### src/rtl/rsa_key_gen.sv
`default_nettype none
// ============================================================================
// Module   : rsa_key_gen
// Brief    : Sequential RSA private-key generator. Computes n = p*q,
//            phi = (p-1)*(q-1) and d = e^-1 mod phi with an iterative
//            extended Euclid built around one shared restoring divider.
// Revision : 1.0 - initial release
// ============================================================================
module rsa_key_gen #(
  parameter int P_W = 4,
  parameter int E_W = 9,
  parameter int N_W = 2 * P_W
) (
  input  logic           clk,
  input  logic           rst,
  input  logic           start,
  input  logic [P_W-1:0] p,
  input  logic [P_W-1:0] q,
  input  logic [E_W-1:0] e,
  output logic           busy,
  output logic           done,
  output logic           key_valid,
  output logic           key_err,
  output logic [N_W-1:0] n,
  output logic [N_W-1:0] d
);

  localparam int c_CW = (E_W > 1) ? $clog2(E_W) : 1;
  localparam logic [c_CW-1:0]  c_CNT_LOAD = c_CW'(E_W - 1);
  localparam logic [N_W+1:0]   c_T_ONE    = {{(N_W+1){1'b0}}, 1'b1};

  typedef enum logic [2:0] {
    S_IDLE   = 3'd0,
    S_SETUP  = 3'd1,
    S_REDUCE = 3'd2,
    S_CHECK  = 3'd3,
    S_DIV    = 3'd4,
    S_UPDATE = 3'd5,
    S_FINISH = 3'd6,
    S_DONE   = 3'd7
  } state_t;

  state_t r_state;
  state_t w_state_nx;

  // Captured operands and derived totient
  logic [P_W-1:0] r_p;
  logic [P_W-1:0] r_q;
  logic [E_W-1:0] r_e;
  logic [N_W-1:0] r_phi;
  logic           r_err;

  // Euclid remainders and signed Bezout coefficients
  logic [N_W-1:0]        r_r0;
  logic [N_W-1:0]        r_r1;
  logic signed [N_W+1:0] r_t0;
  logic signed [N_W+1:0] r_t1;

  // Shared restoring divider: r_dvd shifts the dividend out and the quotient in
  logic [E_W-1:0]  r_dvd;
  logic [N_W-1:0]  r_dvs;
  logic [N_W-1:0]  r_rem;
  logic [c_CW-1:0] r_cnt;

  logic [N_W-1:0]        w_phi;
  logic                  w_setup_err;
  logic [N_W:0]          w_shift;
  logic                  w_ge;
  logic [N_W-1:0]        w_rem_nx;
  logic signed [N_W+1:0] w_qt_s;
  logic signed [N_W+1:0] w_prod;

  // p or q below 2 wraps p-1/q-1, but that case is flagged as an error anyway
  assign w_phi       = N_W'(r_p - P_W'(1)) * N_W'(r_q - P_W'(1));
  assign w_setup_err = (r_p < P_W'(2)) || (r_q < P_W'(2)) || (w_phi < N_W'(2));

  // Partial remainder stays below the divisor, so N_W bits hold it after each step
  assign w_shift  = {r_rem, r_dvd[E_W-1]};
  assign w_ge     = (w_shift >= {1'b0, r_dvs});
  assign w_rem_nx = w_ge ? N_W'(w_shift - {1'b0, r_dvs}) : w_shift[N_W-1:0];

  // Quotient of r0/r1 never exceeds N_W bits; product truncation is safe as |t| <= phi
  assign w_qt_s = signed'({2'b00, r_dvd[N_W-1:0]});
  assign w_prod = w_qt_s * r_t1;

  // State register
  always_ff @(posedge clk or negedge rst) begin
    if (!rst) r_state <= S_IDLE;
    else      r_state <= w_state_nx;
  end

  // Next-state decode and status outputs
  always_comb begin
    w_state_nx = r_state;
    busy       = 1'b0;
    done       = 1'b0;
    case (r_state)
      S_IDLE:   if (start) w_state_nx = S_SETUP;
      S_SETUP:  begin
        busy       = 1'b1;
        w_state_nx = w_setup_err ? S_FINISH : S_REDUCE;
      end
      S_REDUCE: begin
        busy = 1'b1;
        if (r_cnt == '0) w_state_nx = S_CHECK;
      end
      S_CHECK:  begin
        busy       = 1'b1;
        w_state_nx = (r_r1 == '0) ? S_FINISH : S_DIV;
      end
      S_DIV:    begin
        busy = 1'b1;
        if (r_cnt == '0) w_state_nx = S_UPDATE;
      end
      S_UPDATE: begin
        busy       = 1'b1;
        w_state_nx = S_CHECK;
      end
      S_FINISH: begin
        busy       = 1'b1;
        w_state_nx = S_DONE;
      end
      S_DONE:   begin
        done       = 1'b1;
        w_state_nx = S_IDLE;
      end
      default:  w_state_nx = S_IDLE;
    endcase
  end

  // Datapath: operand capture, divider stepping, Euclid update and result latch
  always_ff @(posedge clk or negedge rst) begin
    if (!rst) begin
      r_p       <= '0;
      r_q       <= '0;
      r_e       <= '0;
      r_phi     <= '0;
      r_err     <= 1'b0;
      r_r0      <= '0;
      r_r1      <= '0;
      r_t0      <= '0;
      r_t1      <= '0;
      r_dvd     <= '0;
      r_dvs     <= '0;
      r_rem     <= '0;
      r_cnt     <= '0;
      key_valid <= 1'b0;
      key_err   <= 1'b0;
      n         <= '0;
      d         <= '0;
    end else begin
      case (r_state)
        S_IDLE: begin
          if (start) begin
            r_p       <= p;
            r_q       <= q;
            r_e       <= e;
            key_valid <= 1'b0;
            key_err   <= 1'b0;
          end
        end
        S_SETUP: begin
          r_phi <= w_phi;
          r_err <= w_setup_err;
          r_dvd <= r_e;
          r_dvs <= w_phi;
          r_rem <= '0;
          r_cnt <= c_CNT_LOAD;
        end
        S_REDUCE, S_DIV: begin
          r_dvd <= {r_dvd[E_W-2:0], w_ge};
          r_rem <= w_rem_nx;
          r_cnt <= r_cnt - c_CW'(1);
          // Final reduction step seeds the Euclid state with e mod phi
          if (r_state == S_REDUCE && r_cnt == '0) begin
            r_r0 <= r_phi;
            r_r1 <= w_rem_nx;
            r_t0 <= '0;
            r_t1 <= c_T_ONE;
          end
        end
        S_CHECK: begin
          r_dvd <= E_W'(r_r0);
          r_dvs <= r_r1;
          r_rem <= '0;
          r_cnt <= c_CNT_LOAD;
        end
        S_UPDATE: begin
          r_r0 <= r_r1;
          r_r1 <= r_rem;
          r_t0 <= r_t1;
          r_t1 <= r_t0 - w_prod;
        end
        S_FINISH: begin
          n <= N_W'(r_p) * N_W'(r_q);
          if (r_err || r_r0 != N_W'(1)) begin
            key_err <= 1'b1;
            d       <= '0;
          end else begin
            key_valid <= 1'b1;
            d         <= r_t0[N_W+1] ? (r_t0[N_W-1:0] + r_phi) : r_t0[N_W-1:0];
          end
        end
        default: ;
      endcase
    end
  end

endmodule
`default_nettype wire

### config.mk
export PLATFORM = asap7
export DESIGN_NAME = rsa_key_gen
export DESIGN_NICKNAME = d
export VERILOG_FILES = /design/src/rtl/rsa_key_gen.sv
export SDC_FILE = /design/constraint.sdc
export NUM_CORES = 1
export LEC_CHECK = 0
export BUFFER_PORTS_ARGS = -buffer_cell BUFx2_ASAP7_75t_R
export CORE_UTILIZATION = 57
export CORNER = TC
export CTS_CLUSTER_DIAMETER = 10
export DETAILED_ROUTE_END_ITERATION = 12
export PLACE_DENSITY = 0.8
export RECOVER_POWER = 100
export SYNTH_ARGS = -nofsm -noshare
export SYNTH_HDL_FRONTEND = slang
export SYNTH_SLANG_ARGS = --single-unit
export TNS_END_PERCENT = 20
### constraint.sdc
# times in ps, capacitances in fF
create_clock -name clk -period 695 [get_ports clk]
set_input_delay 69.5 -clock clk [delete_from_list [all_inputs] [get_ports clk]]
set_output_delay 69.5 -clock clk [all_outputs]
set_load 1 [all_outputs]
==> impl_metrics.py, run 1 <==
metrics = {
    "outcome": {
        "status": "finished, violations left",
        "violations": "max-slew violations",
    },
    "clock_network": {
        "cts_tree": "done",
        "clkSlewWorstSetupHoldPaths_ps": 38,
        "h-tree-depth": 3,
        "insertion_delay_ps": 73,
        "clock-root-buffer": "BUFx4",
        "clock_path_buffers": 2,
        "cts_sinks": 112,
        "cts_made_buffers": 9,
    },
    "timing": {
        "fin_skew_ps": 8.08,
        "hold_violations": 0,
        "timing.final.ws_setup_ps": 12.7,
        "fmax_mhz": 1470,
        "slew_violations": 48,
        "finalCritPeriodShare_pct": 98.2,
        "tns_ps": 0,
        "relSlewSlack_pct": -3.18,
        "worst_pin_slew_ps": 330,
        "rsz0062_at_grt": "yes",
        "setup_viol": 0,
        "min_period_ps": 682,
    },
    "placement": {
        "post_dp_cell_area_um2": 139,
        "preCtsSetupSlack_ps": -24.0,
        "gp_congestion": 0.601,
        "portBuffers": 39,
        "dp_hpwl_um": 1980,
    },
    "global_route": {
        "grt_pass1_vias": 8286,
        "gr-total-overflow": 0,
        "grt_max_degree": 69,
        "grt_pass1_wl_um": 4190,
        "grtUsageTotal_pct": 10.8,
    },
    "worst_hold_path": {
        "min_path_type": "in2reg",
        "min-delay-start": "e[8]",
    },
    "synthesis": {
        "synth-simple-area-share_pct": 19.8,
        "synthArstFlopShare_pct": 100,
        "synthTopCellsByArea": "DFFASRHQNx1 32%, FAx1 8.6%, XNOR2x2 8.4%, AO21x1 5.7%, NOR2x1 5.5%",
        "synthAdderAreaFrac_pct": 9.86,
        "ys_types": 44,
        "syn_inst": 968,
        "synth_xor_area_share_pct": 10.2,
        "syn_area_um2": 131,
        "ys_warn_count": 1,
        "synth_top_area_share_pct": 32.4,
        "syn_avg_cell_area_um2": 0.135,
        "synth-seq-area-share_pct": 32.4,
        "synth_comb_area_leader": "compound AO/OA/AOI/OAI gates",
        "synth_ff_type": "DFFASRHQNx1",
        "synth-seq-cells": 112,
        "synth_top_area_cell": "DFFASRHQNx1",
        "synth_compound_area_share_pct": 19.9,
    },
    "floorplanning": {
        "dieArea_um2": 295,
        "placeableCoreArea_um2": 225,
        "die_x_um": 17.2,
        "ioPinCount": 40,
        "start_util_pct": 58.4,
        "chipHeight_um": 17.2,
        "placementRows": 55,
    },
    "critical_path": {
        "end_kind": "flip-flop",
        "r2r_start": "r_dvd[1]",
        "crit_path_start": "r_dvd[1]",
        "worstPathRequired_ps": 749,
        "reg2reg_setup_slack_ps": 13,
        "critPathKind": "reg2reg",
        "path_max_fanout": 5,
        "worstPathArrival_ps": 736,
        "crit_path_start_kind": "flip-flop",
    },
    "drt": {
        "finalWirelength_um": 2610,
        "drt_iter0_markers": 307,
        "postRouteAntennaNets": 0,
        "viasPerCell": 7.38,
        "drc": 0,
        "num_vias": 8976,
        "post_drt_wl_per_cell_um": 2.14,
        "drt_pass1_iterations": 4,
    },
    "final_layout": {
        "final_cell_mix": "112 x DFFASRHQNx1, 112 x TIEHIx1, 108 x INVx1",
        "n_antenna_cell": 0,
        "ff_latch_area_um2": 42.5,
        "areaGrowthSynthToFinish_pct": 8.72,
        "multi_input_area_um2": 78.5,
        "fin_area_um2": 143,
        "nets": 1176,
        "final_util_pct": 63.5,
        "drive_gt1_share_pct": 28.5,
        "n_fill_cell": 1154,
    },
    "run": {
        "max_cap_viol_count": 0,
    },
}
-- flip-flops by register name, summed over array words and instances (netlist names), 9 cells and up --
signal / count
r_dvd: 9
r_t0: 10
r_e: 9
r_t1: 10
-- per-layer routing --
layer | wire length, µm | GRT usage (%)
M2 | 856 | 24.5
M3 | 1440 | 24.2
M5 | 51 | 2.02
M6 | 0 | 0
M7 | 0 | 0
M4 | 259 | 1.61
-- critical path: stages, from the launching register on --
cell,delay [ps]
DFFASRHQNx1,68
BUFx3,29
OR2x2,28
FAx1,60
FAx1,51
BUFx3,27
XOR2x2,35
FAx1,58
FAx1,76
AND2x2,33
OR2x2,22
AO221x1,27
OA211x2,41
FAx1,27
XNOR2x2,45
XNOR2x2,27
OAI21x1,12
-- timing repair --
action,CTS,global route
endpoints found under the setup margin,2,3
pin swaps,4,7
gates cloned,0,0
resized for setup,0,0
setup buffers,4,6
hold buffers,0,0
-- cells by family (layout without fill, tap and decap cells) --
family                   count (synthesis)  count (layout)
AO/OA/AOI/OAI                          239             239
XOR/XNOR                                83              83
adder cells (fa/ha/maj)                 68              68
buffers and inverters                  178             205
flip-flops                             112             112
other                                    1             112
AND/OR/NAND/NOR                        287             287
-- stage by stage --
stage	cells	hold WS, ps
2_1_floorplan	1079	48.3
3_3_place_gp	1190	56.9
3_5_place_dp	1190	57.4
4_1_cts	1210	8.93
5_1_grt	1216	5.37
6_report	1216	8.86
-- layout make-up --
class | instances | share of cell area (%)
sequential | 112 | 29.8
clock inverter | 7 | 1.02
clock buffer | 9 | 0.644
inverter | 108 | 3.31
tie | 112 | 3.44
tap | 110 | 2.25
multi-input combinational | 677 | 55.0
timing repair buffer | 81 | 4.51
-- Yosys cell counts, types with 2 or more instances --
master,n
DFFASRHQNx1,112
INVx1,108
AO21x1,86
NOR2x1,83
XNOR2x2,69
BUFx2,62
FAx1,55
OR3x1,42
AND3x1,37
OR2x2,35
NAND2x1,34
AND2x2,30
OAI21x1,30
OA21x2,29
AOI21x1,23
OA211x2,19
AND4x1,15
AO32x1,13
MAJx2,13
XOR2x2,13
AO22x1,12
OAI22x1,9
AO221x1,4
AOI22x1,4
BUFx6f,4
BUFx3,3
AO31x2,2
AOI211x1,2
NAND3x1,2
NOR3x1,2
OA22x2,2
OR4x1,2
-- worst paths after layout --
path | to | cells after the start
max in group asynchronous | r_r0[4] | 2
min in group asynchronous | r_cnt[2] | 1
hold reg to reg | n[0] | 1
setup / recovery | r_t1[8] | 16
hold / removal | r_e[8] | 2
setup reg to reg | r_t1[8] | 16
Power of run 1 is not shown: default switching activity piles up to over one toggle a cycle in this logic, so the estimate is an artifact.
==> run 2: changes to the inputs <==
Settings changed: CORE_UTILIZATION 57 to 55, PLACE_DENSITY 0.8 to 0.75.
Clock period 695 ps to 640 ps, I/O delays scaled along.
==> run 2 against run 1 <==
  * The run ends with max-slew violations, negative setup slack unresolved
  * Fmax up 1.1%
  * Non-clock buffer count up 24
  * Cell count grew 2.1%
  * Routed wire length grew 0.73%
  * Critical path type unchanged
  * Critical endpoint unchanged
==> impl_metrics.py, run 2 (same netlist as run 1, synthesis figures left out) <==
metrics = {
    "clock_network": {
        "clkSlewWorstSetupHoldPaths_ps": 32,
        "clock_path_buffers": 2,
        "cts_sinks": 112,
        "insertion_delay_ps": 70,
        "cts_tree": "done",
        "clock-root-buffer": "BUFx4",
        "h-tree-depth": 3,
        "cts_made_buffers": 9,
    },
    "critical_path": {
        "cp_common_cell": "FAx1",
        "cp_top_family": "adder cells",
        "worstPathRequired_ps": 687,
        "worst-path-buf-inv": 1,
        "endpoint": "r_t1[8]",
        "worstReg2RegEnd": "r_t1[8]",
        "path_max_fanout": 3,
        "crit_cells": 15,
        "r2r_start": "r_dvd[1]",
        "reg2reg_setup_slack_ps": -35,
        "path_cells": "OR2x2 > FAx1 > FAx1 > BUFx3 > XOR2x2 > FAx1 > FAx1 > AND2x2 > OR2x2 > AO221x1 > OA211x2 > FAx1 > XNOR2x2 > XNOR2x2 > OAI21x1",
        "worstPathArrival_ps": 722,
        "end_kind": "flip-flop",
        "crit_path_start": "r_dvd[1]",
        "critPathKind": "reg2reg",
        "cp_slowest_cell": "FAx1",
        "reg2reg_depth": 15,
        "cp_slowest_stage_delay_ps": 77,
        "crit_path_start_kind": "flip-flop",
    },
    "drt": {
        "num_vias": 9073,
        "drt_pass1_iterations": 4,
        "finalWirelength_um": 2630,
        "postRouteAntennaNets": 0,
        "drc": 0,
        "drt_iter0_markers": 219,
        "post_drt_wl_per_cell_um": 2.12,
        "viasPerCell": 7.31,
    },
    "final_layout": {
        "areaGrowthSynthToFinish_pct": 10.2,
        "fin_area_um2": 144,
        "final_cells": 1242,
        "drive_gt1_share_pct": 30.3,
        "final_cell_mix": "112 x DFFASRHQNx1, 112 x TIEHIx1, 107 x INVx1",
        "largestRegisters": "r_t0 (10), r_t1 (10)",
        "final_util_pct": 62.1,
        "n_antenna_cell": 0,
        "nets": 1200,
        "n_fill_cell": 1274,
    },
    "placement": {
        "dp.cells": 1221,
        "post_dp_cell_area_um2": 142,
        "dp_hpwl_um": 2020,
        "gp_congestion": 0.615,
        "portBuffers": 39,
    },
    "global_route": {
        "grt_pass1_vias": 8452,
        "grt_pass1_wl_um": 4230,
        "gr-total-overflow": 0,
        "grt-busiest-layer": "M2",
        "use_m2_pct": 24.3,
        "grt_max_degree": 72,
        "grtUsageTotal_pct": 10.7,
        "use_m4_pct": 2.07,
        "use_m3_pct": 23.9,
    },
    "timing": {
        "finalCritPeriodShare_pct": 105,
        "hold_violations": 0,
        "min_period_ps": 675,
        "fin_skew_ps": 6.48,
        "rsz0062_at_grt": "yes",
        "worst_pin_slew_ps": 340,
        "fmax_mhz": 1480,
        "slew_violations": 72,
        "timing.final.ws_setup_ps": -34.8,
        "tns_ps": -56.4,
        "relSlewSlack_pct": -6.33,
        "setup_viol": 2,
    },
    "worst_hold_path": {
        "min-delay-start": "q[3]",
        "min_path_type": "in2reg",
    },
    "run": {
        "max_cap_viol_count": 0,
    },
    "floorplanning": {
        "die_x_um": 17.4,
        "dieArea_um2": 304,
        "placeableCoreArea_um2": 233,
        "ioPinCount": 40,
        "chipHeight_um": 17.4,
        "placementRows": 56,
        "start_util_pct": 56.3,
    },
    "outcome": {
        "violations": "max-slew violations, negative setup slack",
        "status": "finished, violations left",
    },
}
-- run 2: cell count changes in the layout (fill, tap and decap cells not counted), sizes merged --
cell | previous run | this run
BUF | 90 | 118
CKINVDC | 3 | 0
INV | 112 | 111
-- run 2: worst reg2reg max path, stage by stage, from the launching register on --
cell and delay [ps]:
DFFASRHQNx1 70, OR2x2 32, FAx1 63, FAx1 52, BUFx3 26, XOR2x2 35, FAx1 60, FAx1 77
AND2x2 33, OR2x2 22, AO221x1 27, OA211x2 43, FAx1 28, XNOR2x2 46, XNOR2x2 27, OAI21x1 12
-- run 2: layer usage --
metal	part of all wire [%]	wire, µm
M2	34	901
M3	55	1440
M4	8.9	235
M5	1.9	50
M6	0	0
M7	0	0
-- run 2: final cells by class --
cell class	count	area (µm²)	area share, %
multi-input combinational	677	78.5	54.3
timing repair buffer	105	8.86	6.14
tie	112	4.90	3.39
clock buffer	13	1.47	1.02
clock inverter	3	0.277	0.192
tap	112	3.27	2.26
sequential	112	42.5	29.4
inverter	108	4.74	3.28
-- run 2: worst min path at each step --
stage                    to  slack (ps)  depth (start not counted)
finish               r_q[3]           9                          2
detailed placement  key_err          58                          1
global placement       n[0]          57                          1
global route         r_q[3]           5                          2
CTS                  r_q[3]           7                          2
floorplan              d[0]          43                          0
-- run 2: repair_timing --
action                     in CTS  in global routing
resized for setup               1                  4
setup endpoints to repair       3                  4
pin swaps                      10                  8
hold buffers                    0                  0
setup buffers                   4                  1
-- run 2: stage by stage --
step / setup WS, ps / hold WS (ps)
6_report: -34.8 / 9.40
5_1_grt: -51.5 / 5.18
4_1_cts: -30.3 / 6.97
3_5_place_dp: -43.5 / 57.7
3_3_place_gp: -27.2 / 56.6
2_1_floorplan: -61.3 / 42.8
Power of run 2 is left out for the same reason.
==> run 3: changes to the inputs <==
Settings changed: CORE_UTILIZATION 55 to 60, PLACE_DENSITY 0.75 to 0.81.
==> run 3 against run 2 <==
  * The run still ends with max-slew violations, negative setup slack unresolved
  * Utilization is 5.0 points higher
  * Clock skew is 0.69 ps higher
  * Die area shrank 7.4%
  * Count of clock-buffer cells in the layout decreased by 4
  * Setup slack better by 1.5 ps
  * Final area is 0.12% lower
  * First-iteration DRC count grew 36%
  * Non-clock buffer count down 1
  * Sequential share of layout area barely moved
  * Global-route usage up 0.78 points
  * Cell count decreased by 0.40%
  * Worst hold slack lost 4.0 ps
  * Critical endpoint unchanged
==> impl_metrics.py, run 3 (same netlist as run 1, synthesis figures left out) <==
metrics = {
    "placement": {
        "post_dp_cell_area_um2": 142,
        "dp_hpwl_um": 1970,
        "gp_congestion": 0.624,
        "portBuffers": 39,
        "dp.cells": 1209,
    },
    "critical_path": {
        "critPathKind": "reg2reg",
        "cp_top_family": "adder cells",
        "reg2reg_setup_slack_ps": -33,
        "cp_slowest_stage_delay_ps": 75,
        "worst-path-buf-inv": 3,
        "cp_common_cell": "FAx1",
        "crit_path_start": "r_dvd[3]",
        "end_kind": "flip-flop",
        "cp_slowest_cell": "FAx1",
        "path_max_fanout": 4,
        "r2r_start": "r_dvd[3]",
        "worstPathArrival_ps": 724,
        "path_cells": "BUFx3 > BUFx3 > NOR2x2 > FAx1 > OR3x1 > INVx2 > FAx1 > FAx1 > FAx1 > AO21x1 > AO221x1 > OA211x2 > FAx1 > XNOR2x2 > XNOR2x2 > OAI21x1",
        "crit_path_start_kind": "flip-flop",
        "worstPathRequired_ps": 691,
    },
    "drt": {
        "drc": 0,
        "viasPerCell": 7.41,
        "post_drt_wl_per_cell_um": 2.11,
        "postRouteAntennaNets": 0,
        "wl_m2_um": 864,
        "wl_m3_um": 1430,
        "drt_iter0_markers": 297,
        "drt_pass1_iterations": 4,
        "num_vias": 9163,
        "m4_length_um": 269,
        "finalWirelength_um": 2610,
    },
    "timing": {
        "relSlewSlack_pct": -12.0,
        "worst_pin_slew_ps": 358,
        "fin_skew_ps": 7.17,
        "timing.final.ws_setup_ps": -33.3,
        "setup_viol": 2,
        "slew_violations": 61,
        "fmax_mhz": 1490,
        "hold_violations": 0,
        "hold_ws_ps": 5.35,
        "min_period_ps": 673,
        "finalCritPeriodShare_pct": 105,
        "rsz0062_at_grt": "yes",
    },
    "floorplanning": {
        "ioPinCount": 40,
        "placeableCoreArea_um2": 215,
        "placementRows": 54,
        "die_x_um": 16.8,
        "start_util_pct": 61.0,
        "chipHeight_um": 16.8,
        "dieArea_um2": 282,
    },
    "run": {
        "max_cap_viol_count": 0,
    },
    "clock_network": {
        "insertion_delay_ps": 72,
        "cts_made_buffers": 9,
        "clock_path_buffers": 2,
        "cts_sinks": 112,
        "clock-root-buffer": "BUFx4",
        "clkSlewWorstSetupHoldPaths_ps": 36,
        "cts_tree": "done",
        "h-tree-depth": 3,
    },
    "outcome": {
        "status": "finished, violations left",
        "violations": "max-slew violations, negative setup slack",
    },
    "final_layout": {
        "fin_area_um2": 144,
        "final_cells": 1237,
        "drive_gt1_share_pct": 30.3,
        "n_antenna_cell": 0,
        "final_util_pct": 67.1,
        "largestRegisters": "r_t0 (10), r_t1 (10)",
        "final_cell_mix": "112 x DFFASRHQNx1, 112 x TIEHIx1, 107 x INVx1",
        "areaGrowthSynthToFinish_pct": 10.1,
        "nets": 1199,
    },
    "worst_hold_path": {
        "min-delay-start": "q[1]",
        "min_path_type": "in2reg",
    },
    "global_route": {
        "grtUsageTotal_pct": 11.5,
        "grt_max_degree": 68,
        "gr-total-overflow": 0,
        "grt_pass1_wl_um": 4240,
        "grt_pass1_vias": 8461,
    },
}
==> run 3: worst reg2reg max path, stage delays in order (launching register included) <==
cell and delay, ps:
DFFASRHQNx1 70, BUFx3 26, BUFx3 23, NOR2x2 14
FAx1 57, OR3x1 41, INVx2 11, FAx1 64
FAx1 75, FAx1 65, AO21x1 30, AO221x1 27
OA211x2 43, FAx1 27, XNOR2x2 36, XNOR2x2 35
OAI21x1 12
==> run 3: layer usage <==
metal	GRT usage, %	share of wire, %	vias up
M1	-	-	3290
M3	25.2	55	610
M7	0	0	-
M6	0	0	0
M2	26.7	33	5205
M5	1.70	1.5	0
M4	2.36	10	58
==> run 3: through the flow <==
stage | worst slack (ps) | setup TNS, ps
after floorplan | -61.3 | -132
after global placement | -34.7 | -56.0
after detailed placement | -49.9 | -96.6
after CTS | -24.9 | -38.5
after global routing | -50.9 | -161
final | -33.3 | -55.1
==> run 3: area by class of cell <==
type	count	area, µm²
tie	112	4.90
sequential	112	42.5
clock buffer	9	0.919
fill	1123	70.6
timing repair buffer	104	8.63
tap	108	3.15
multi-input combinational	677	78.6
inverter	108	4.74
clock inverter	7	0.933
==> run 3: path summary, 6_finish.rpt <==
kind / endpoint / depth (start not counted)
setup / recovery: r_t1[8] / 16
min in group asynchronous: r_dvs[2] / 1
hold reg to reg: n[7] / 1
hold / removal: r_q[1] / 2
setup reg to reg: r_t1[8] / 16
max in group asynchronous: r_t0[2] / 2
==> run 3: timing repair <==
item | in CTS | in global routing
gates resized for setup | 3 | 0
cloned | 0 | 0
setup buffers | 10 | 0
hold endpoints to repair | 0 | 2
pin swaps | 11 | 6
hold buffers | 0 | 2
setup endpoints to repair | 3 | 5
Power of run 3 is left out for the same reason.
